===== src/rtl/issue_fetch_pkg.sv =====
// Shared constants for the fetch front end: opcode values, FSM state
// encoding and the default predictor index width.
package issue_fetch_pkg;

    // Width of the predictor table index fields carried with each instruction.
    localparam int PRED_TABLE_BIT = 8;

    // RV32 major opcodes that affect the next fetch address.
    localparam logic [6:0] OPC_JAL    = 7'b1101111;
    localparam logic [6:0] OPC_JALR   = 7'b1100111;
    localparam logic [6:0] OPC_BRANCH = 7'b1100011;

    // Fetch controller states, 2-bit encoding.
    typedef enum logic [1:0] {
        ST_IDLE    = 2'd0,
        ST_FETCH   = 2'd1,
        ST_HOLD    = 2'd2,
        ST_DISCARD = 2'd3
    } fetch_state_e;

    // Sequential successor of a PC (32-bit wrap).
    function automatic logic [31:0] pc_plus4(input logic [31:0] pc);
        return pc + 32'd4;
    endfunction

endpackage


===== src/rtl/issue_fetch_imm_gen.sv =====
// Combinational immediate extraction for JAL (J-type) and conditional
// branches (B-type); both results are sign-extended to 32 bits.
module imm_gen (
    input  logic [31:0] inst_i,
    output logic [6:0]  opcode_o,
    output logic [31:0] j_imm_o,
    output logic [31:0] b_imm_o
);

    // Slice the instruction fields into opcode and the two immediates.
    always_comb begin
        opcode_o = inst_i[6:0];
        j_imm_o  = {{12{inst_i[31]}}, inst_i[19:12], inst_i[20], inst_i[30:21], 1'b0};
        b_imm_o  = {{20{inst_i[31]}}, inst_i[7], inst_i[30:25], inst_i[11:8], 1'b0};
    end

endmodule


===== src/rtl/issue_fetch.sv =====
// Instruction fetch stage: requests one instruction at a time from the
// icache, queries the branch predictor with the returned word, computes the
// next PC and hands the instruction to the issue queue. Supports ROB
// redirects (flush) and a global stall (rdy_in low).
module issue_fetch
    import issue_fetch_pkg::*;
#(
    parameter logic [31:0] RESET_PC  = 32'h0000_0000,
    parameter int          PRED_BITS = PRED_TABLE_BIT
) (
    input  logic                 clk_in,
    input  logic                 rst_in,
    input  logic                 rdy_in,

    output logic                 icache_req,
    output logic [31:0]          icache_addr,
    input  logic                 icache_valid,
    input  logic [31:0]          icache_inst,

    output logic                 pred_req,
    output logic [31:0]          pred_addr,
    input  logic [31:0]          pred_taken,
    input  logic [PRED_BITS-1:0] pred_g_ind,
    input  logic [PRED_BITS-1:0] pred_l_ind,

    input  logic                 iq_full,
    output logic                 iq_valid,
    output logic [31:0]          iq_inst,
    output logic [31:0]          iq_pc,
    output logic                 iq_pred,
    output logic [PRED_BITS-1:0] iq_g_ind,
    output logic [PRED_BITS-1:0] iq_l_ind,

    input  logic                 flush_in,
    input  logic [31:0]          flush_pc
);

    fetch_state_e         state_q;
    logic [31:0]          pc_q;
    logic                 icache_req_q;
    logic [31:0]          icache_addr_q;
    logic                 iq_valid_q;
    logic [31:0]          iq_inst_q;
    logic [31:0]          iq_pc_q;
    logic                 iq_pred_q;
    logic [PRED_BITS-1:0] iq_g_ind_q;
    logic [PRED_BITS-1:0] iq_l_ind_q;

    logic [6:0]           opcode_s;
    logic [31:0]          j_imm_s;
    logic [31:0]          b_imm_s;
    logic [31:0]          pc_d;
    logic                 pred_d;
    logic                 pred_taken_unused_s;

    // Only bit 0 of the prediction carries information.
    assign pred_taken_unused_s = ^pred_taken[31:1];

    imm_gen u_imm_gen (
        .inst_i   (icache_inst),
        .opcode_o (opcode_s),
        .j_imm_o  (j_imm_s),
        .b_imm_o  (b_imm_s)
    );

    // Next PC and predicted-taken flag for the instruction currently returned.
    always_comb begin
        pc_d   = pc_plus4(pc_q);
        pred_d = 1'b0;
        case (opcode_s)
            OPC_JAL: begin
                pc_d   = pc_q + j_imm_s;
                pred_d = 1'b1;
            end
            OPC_BRANCH: begin
                pred_d = pred_taken[0];
                if (pred_taken[0]) begin
                    pc_d = pc_q + b_imm_s;
                end else begin
                    pc_d = pc_plus4(pc_q);
                end
            end
            OPC_JALR: begin
                // Target is unknown here; fall through sequentially.
                pc_d   = pc_plus4(pc_q);
                pred_d = 1'b0;
            end
            default: begin
                pc_d   = pc_plus4(pc_q);
                pred_d = 1'b0;
            end
        endcase
    end

    // Fetch FSM with all datapath and output registers; rdy_in low freezes everything.
    always_ff @(posedge clk_in or posedge rst_in) begin
        if (rst_in) begin
            state_q       <= ST_IDLE;
            pc_q          <= RESET_PC;
            icache_req_q  <= 1'b0;
            icache_addr_q <= 32'h0000_0000;
            iq_valid_q    <= 1'b0;
            iq_inst_q     <= 32'h0000_0000;
            iq_pc_q       <= 32'h0000_0000;
            iq_pred_q     <= 1'b0;
            iq_g_ind_q    <= '0;
            iq_l_ind_q    <= '0;
        end else if (rdy_in) begin
            // iq_valid is a single-cycle pulse unless set below.
            iq_valid_q <= 1'b0;
            if (flush_in) begin
                pc_q <= flush_pc;
                case (state_q)
                    ST_FETCH: begin
                        if (icache_valid) begin
                            // Response arrived with the flush: drop it now.
                            icache_req_q <= 1'b0;
                            state_q      <= ST_IDLE;
                        end else begin
                            // Request still outstanding: swallow its response later.
                            state_q <= ST_DISCARD;
                        end
                    end
                    ST_DISCARD: begin
                        if (icache_valid) begin
                            icache_req_q <= 1'b0;
                            state_q      <= ST_IDLE;
                        end else begin
                            state_q <= ST_DISCARD;
                        end
                    end
                    default: begin
                        // IDLE or HOLD: any held instruction is dropped.
                        state_q <= ST_IDLE;
                    end
                endcase
            end else begin
                case (state_q)
                    ST_IDLE: begin
                        if (!iq_full) begin
                            state_q       <= ST_FETCH;
                            icache_req_q  <= 1'b1;
                            icache_addr_q <= pc_q;
                        end else begin
                            state_q <= ST_IDLE;
                        end
                    end
                    ST_FETCH: begin
                        if (icache_valid) begin
                            icache_req_q <= 1'b0;
                            iq_inst_q    <= icache_inst;
                            iq_pc_q      <= pc_q;
                            iq_pred_q    <= pred_d;
                            iq_g_ind_q   <= pred_g_ind;
                            iq_l_ind_q   <= pred_l_ind;
                            pc_q         <= pc_d;
                            if (!iq_full) begin
                                iq_valid_q <= 1'b1;
                                state_q    <= ST_IDLE;
                            end else begin
                                state_q <= ST_HOLD;
                            end
                        end else begin
                            state_q <= ST_FETCH;
                        end
                    end
                    ST_HOLD: begin
                        if (!iq_full) begin
                            iq_valid_q <= 1'b1;
                            state_q    <= ST_IDLE;
                        end else begin
                            state_q <= ST_HOLD;
                        end
                    end
                    ST_DISCARD: begin
                        if (icache_valid) begin
                            icache_req_q <= 1'b0;
                            state_q      <= ST_IDLE;
                        end else begin
                            state_q <= ST_DISCARD;
                        end
                    end
                    default: begin
                        state_q <= ST_IDLE;
                    end
                endcase
            end
        end
    end

    // The predictor is queried in the same cycle the instruction word returns.
    always_comb begin
        pred_req  = (state_q == ST_FETCH) && icache_valid && rdy_in;
        pred_addr = pc_q;
    end

    assign icache_req  = icache_req_q;
    assign icache_addr = icache_addr_q;
    assign iq_valid    = iq_valid_q;
    assign iq_inst     = iq_inst_q;
    assign iq_pc       = iq_pc_q;
    assign iq_pred     = iq_pred_q;
    assign iq_g_ind    = iq_g_ind_q;
    assign iq_l_ind    = iq_l_ind_q;

endmodule


===== config.mk =====
export PLATFORM = ihp-sg13g2
export DESIGN_NAME = issue_fetch
export DESIGN_NICKNAME = d
export VERILOG_FILES = /design/src/rtl/issue_fetch_pkg.sv /design/src/rtl/issue_fetch_imm_gen.sv /design/src/rtl/issue_fetch.sv
export SDC_FILE = /design/constraint.sdc
export NUM_CORES = 1
export LEC_CHECK = 0
export BUFFER_PORTS_ARGS = -buffer_cell sg13g2_buf_2
export CAP_MARGIN = 20
export CORE_MARGIN = 20
export CORE_UTILIZATION = 30
export DETAILED_ROUTE_END_ITERATION = 7
export SLEW_MARGIN = 10
export SYNTH_ARGS = -nofsm -noshare
export SYNTH_HDL_FRONTEND = slang
export SYNTH_SLANG_ARGS = --single-unit
export TNS_END_PERCENT = 10

===== constraint.sdc =====
create_clock -name clk_in -period 3.6 [get_ports clk_in]
set_input_delay 0.18 -clock clk_in [delete_from_list [all_inputs] [get_ports clk_in]]
set_output_delay 0.18 -clock clk_in [all_outputs]
set_load 0.01 [all_outputs]

# Word-level counts from Yosys, hierarchy flattened
# Index checks and enable logic that the tools add are counted.
# classes
add_sub_neg	3
n_eq_ne	7
mux	22
bitwise_logic	2
n_reduce_logical	11
# ops
operator	count
two-way mux 32 bit	4
adder 32 bit	2
case mux 32 bit (2 select lines)	1
adder 32 x 3 -> 32 bit (second input constant)	1
equality test 7 bit (second input constant)	2
AND reduction 4 bit	3
two-way mux 2 bit	5
two-way mux 1 bit	8
case mux 2 bit (4 select lines)	1
case mux 1 bit (2 select lines)	3
nonzero test 2 bit	3
equality test 2 bit (second input constant)	2
!= test 3 bit (second input constant)	1
AND reduction 3 bit	1
equality test 2 x 1 -> 1 bit (second input constant)	1
logical AND 1 bit	2
logical NOT 2 bit	1
!= test 2 bit (second input constant)	1
inverter 1 bit	2
OR reduction 2 bit	1
# totals
reg_bits	149

# Depth between registers and ports, before layout
# depth
ltp_word	6
depth_mapped	15

# Hierarchy
# From an unflattened synthesis, not the netlist that was laid out.
# hier_totals
cells_unflattened	1376
hier_area_um2	19987.8
# by_module_without_submodules
mod	n_inst	cells_each	area_per_inst_um2
issue_fetch	1	1304	19465.3
imm_gen	1	72	522.5

# Least setup slack after synthesis
# Ideal clock, no wire load.
# synth_path
path_type	reg2reg
startpoint	register pc_q[7], in the netlist pred_addr[7]
endpoint	register pc_q[26], in the netlist pred_addr[26]
stages_incl_launch_ff	15
period_less_slack_ps	2075
setup_time_ps	136
path_slack_ps	1525
t_arrival_ps	1939
required_time_ps	3464
cell_sequence	dfrbpq_1 > buf_8 > xnor2_1 > or3_1 > nor3_2 > a221oi_1 > buf_4 > or4_2 > nand4_1 > and3_2 > buf_8 > mux2_1 > xnor2_1 > a221oi_1 > a221oi_1
# synth_between
elab_chain_cells	6
# synth_rtl
element	line	source
from (decl)	issue_fetch.sv:39	logic [31:0] pc_q;
from (signal assigned)	issue_fetch.sv:112	pc_q <= flush_pc;
from (signal assigned)	issue_fetch.sv:156	pc_q <= pc_d;
adder 32 x 3 -> 32 bit or adder 32 bit (tied branches)	issue_fetch_pkg.sv:23, issue_fetch.sv:78	
two-way mux 32 bit	issue_fetch.sv:77	if (pred_taken[0]) begin
case mux 32 bit (2 select lines) (*)	issue_fetch.sv:70	case (opcode_s)
two-way mux 32 bit (*)	issue_fetch.sv:149	if (icache_valid) begin
two-way mux 32 bit (*)	issue_fetch.sv:138	case (state_q)
two-way mux 32 bit (*)	issue_fetch.sv:111	if (flush_in) begin
# Mark *: on every way between the ends. The rest lies on a longest branch, timed or not. The select of a mux whose other input is x is not followed.
# A chain may end at the register's enable or synchronous reset.

# Worst setup path after layout
# layout_path
startpoint	register pc_q[2], in the netlist pred_addr[2]
endpoint	register pc_q[27], in the netlist pred_addr[27]
# The elaborated chain is that of the path after synthesis.

==> summary.txt <==
CTS
  – Clock tree from TritonCTS: built
  – # clock sinks: around 150
  – Root buffer cell: sg13g2_buf_8
  – Post-CTS clock slew at the launch and capture registers of the worst setup and hold paths: approximately 30 ps
  – H-Tree Depth: 5
  – Post-CTS setup repair buffer count: 0
  – Clock insertion delay at the later pin of the skew report: 380 ps
  – Maximum buffer depth of the clock tree: 3
  – Total CTS buffers: roughly 50

STA
  – Final number of max-transition violations: 0
  – Max Fclk: approximately 340 MHz
  – Portion of the clock cycle consumed by the worst path in the final layout: between 80% and 90%
  – Clock period minus worst slack: about 3000 ps
  – Transition time at the pin with the least slew margin: 646 ps
  – Unrepaired setup endpoints after global routing: no
  – Min Hold Slack: between 20 and 30 ps
  – Number of hold violations in the final report: 0
  – Final setup violating endpoints: 0
  – Number of max-fanout violations in the final report: 1
  – Max transition margin: 74.2%
  – Worst clock skew: a little under 10 ps
  – Final-layout setup total negative slack: 0 ps

GRT
  – Total routing resource utilization after global routing: 8.17%
  – Largest net degree at the start of global routing: 17
  – Total congestion overflow: 0
  – Wire length of the first global-routing pass: approximately 75000 um
  – Antenna violations before repair: 0
  – Vias in the first global route: about 10000

Worst setup path
  – Worst setup path startpoint: pred_addr[2]
  – Most common cell on crit path: sg13g2_buf_1
  – Critical R2R Capture: pred_addr[27]
  – Worst endpoint required time: roughly 3800 ps
  – Highest cell delay on the worst timing path: around 540 ps
  – Length in cells of the worst reg-to-reg path: 15
  – Number of gates on the worst path with buffers counted: 15
  – Cell with the largest stage delay on the worst path: sg13g2_a221oi_1
  – RR Startpoint: pred_addr[2]
  – Largest driver fanout on the critical path: 8
  – Critical Path Sink Type: register
  – Register-to-Register Setup Slack: 620 ps
  – Kind of cell with the highest combined delay on the critical path: simple AND/OR/NAND/NOR gates
  – Worst setup path endpoint: pred_addr[27]
  – Type of the worst setup path: register to register
  – CP bufs+invs: 4
  – Startpoint kind of the worst setup timing path: register
  – WP data arrival: 3220 ps
  – Cells along the critical path: buf_1 > a22oi_1 > or4_1 > nand4_1 > buf_1 > a221oi_1 > or4_2 > nand4_1 > and3_2 > buf_1 > buf_1 > or3_1 > a22oi_1 > nand2b_1 > nand4_1

Power and ir drop
  – Static Leak: between 2000 and 2500 nW
  – Total power density per cell area: between 300 and 400 nW/um2
  – Worst-case vdd ir drop: roughly 6500 uV

Placed design
  – DP Cell Count: between 1000 and 1500
  – Count of input and output buffers: between 200 and 250
  – Placed instance area: 19900 um2
  – Half-perimeter wire length of the detailed placement result: roughly 40000 um
  – Weighted congestion reported at the end of routability-driven placement: between 0.5 and 0.6

Job
  – Number of maximum-capacitance constraint violations: 0

Floorplanning
  – Row count: between 60 and 70
  – Die boundary height: 283 um
  – Number of ports placed on the die boundary: between 200 and 300
  – Placeable Area: slightly below 60000 um2
  – Die span in x: 283 um
  – Total Die Area: 80300 um2
  – Initial core utilization: between 30% and 40%
  – Number of tap cells inserted: 0

Logic synthesis
  – Cell Area, Synth: 17800 um2
  – Share of the yosys chip area belonging to registers: just over 40%
  – Warnings, synthesis: 1
  – Average instance area after synthesis: 15.5 um2
  – Synth Register Bits: approximately 150
  – Net count after synthesis: 1262
  – Synth Flop Type: sg13g2_dfrbpq_1
  – Yosys cell types: 33
  – Synth Instances: between 1000 and 1500

Status
  – Outcome: complete, but fails checks
  – Violations in the final reports: max-fanout violations

Hold path
  – Worst hold path type: input pin to register

Final layout
  – Synth-to-Final Area Change: 24.2%
  – Design Area, Final: 22100 um2
  – Multi-input combinational cell area: between 9000 and 10000 um2
  – Most common library cell in the layout ignoring fill and taps: sg13g2_buf_2
  – Final nets: 1602
  – Footprint of the flip-flops and latches: 7300 um2
  – Total of fill cells in the finished design: between 3000 and 4000
  – Antenna fix cells: 0
  – Share of cells above drive strength 1: between 10% and 20%
  – Fin cells: around 1500
  – Most frequent cells in the layout: sg13g2_buf_2 (237), sg13g2_dfrbpq_1 (149), sg13g2_buf_1 (135), sg13g2_mux2_1 (119), sg13g2_o21ai_1 (99)

Route
  – Vias post-DR: 9584
  – Number of DRC markers in iteration 0: roughly 480
  – Via-per-instance ratio: 6.42
  – Total length of routed wires: approximately 50000 um
  – Residual DRC: 0
  – Residual antenna-violating net count after detailed routing: 0
  – Routed wire length per instance: ~34 um
  – First drt pass iteration count: 4
## sequential cells by signal, indices dropped and copies added (netlist names)
signal       flops
state_q          2
iq_valid         1
iq_g_ind         8
icache_addr     32
iq_inst         32
iq_pc           32
icache_req       1
iq_l_ind         8
iq_pred          1
pred_addr       32
## kinds of logic after synthesis
group	after synthesis	synth area share, %
mux	119	12.1
flops	149	41.1
buf+inv	154	6.51
compound gates	266	15.4
simple gates	389	19.4
xor+xnor	67	5.47
## cells in the mapped netlist, types with 30 or more instances
master,n,area share [%]
sg13g2_mux2_1,119,12
sg13g2_nand3_1,43,2.2
sg13g2_o21ai_1,99,5.1
sg13g2_nand2_1,76,3.1
sg13g2_a21oi_1,78,4.0
sg13g2_dfrbpq_1,149,41
sg13g2_inv_1,37,1.1
sg13g2_buf_1,102,4.2
sg13g2_a22oi_1,30,1.8
sg13g2_nor3_1,43,2.2
sg13g2_xnor2_1,46,3.8
sg13g2_nor2_1,92,3.8
## repair_timing
action,4_1_cts,5_1_grt
hold buffers,30,4
resized for setup,0,0
endpoints found under the hold margin,30,4
## tightest hold or removal path, delay by kind of cell
family	cells	cell delay, ps
simple gates	2	90
buf+inv	1	50
## metal layers
layer / routed length (um) / up-vias / global-route usage (%)
Metal2: 25500 / 4505 / 19.5
Metal5: 0 / - / 0
Metal3: 23700 / 239 / 13.5
Metal1: - / 4840 / -
Metal4: 1560 / 0 / 0.262
## report_power, final
part / switching [mW] / internal (mW)
Sequential: 0.264 / 3.13
Clock: 0.621 / 1.33
Combinational: 0.971 / 0.925
Total: 1.86 / 5.38
## stage by stage
stage	setup slack [ps]	total power, mW	util (%)
2_1_floorplan	673	4.46	-
3_3_place_gp	754	5.26	34.5
3_5_place_dp	729	5.30	34.5
4_1_cts	712	7.30	38.0
5_1_grt	450	7.59	38.1
6_report	615	7.24	38.1
## cell type report
| cell class | instances | area share, % |
|---|---|---|
| sequential | 149 | 33.1 |
| clock inverter | 11 | 0.271 |
| timing repair buffer | 406 | 16.7 |
| multi-input combinational | 841 | 42.2 |
| inverter | 37 | 0.913 |
| clock buffer | 49 | 6.82 |
## worst min path at each step
stage	start	to	slack [ps]	cells after the start
CTS	icache_inst[10]	iq_inst[10]	3	2
finish	flush_pc[22]	pred_addr[22]	30	3
detailed placement	iq_pred	iq_pred	310	2
global route	icache_inst[21]	iq_inst[21]	0.4	2
global placement	icache_req	icache_req	300	2
floorplan	iq_pred	iq_pred	310	2
Power figures use the tool's default switching activity.
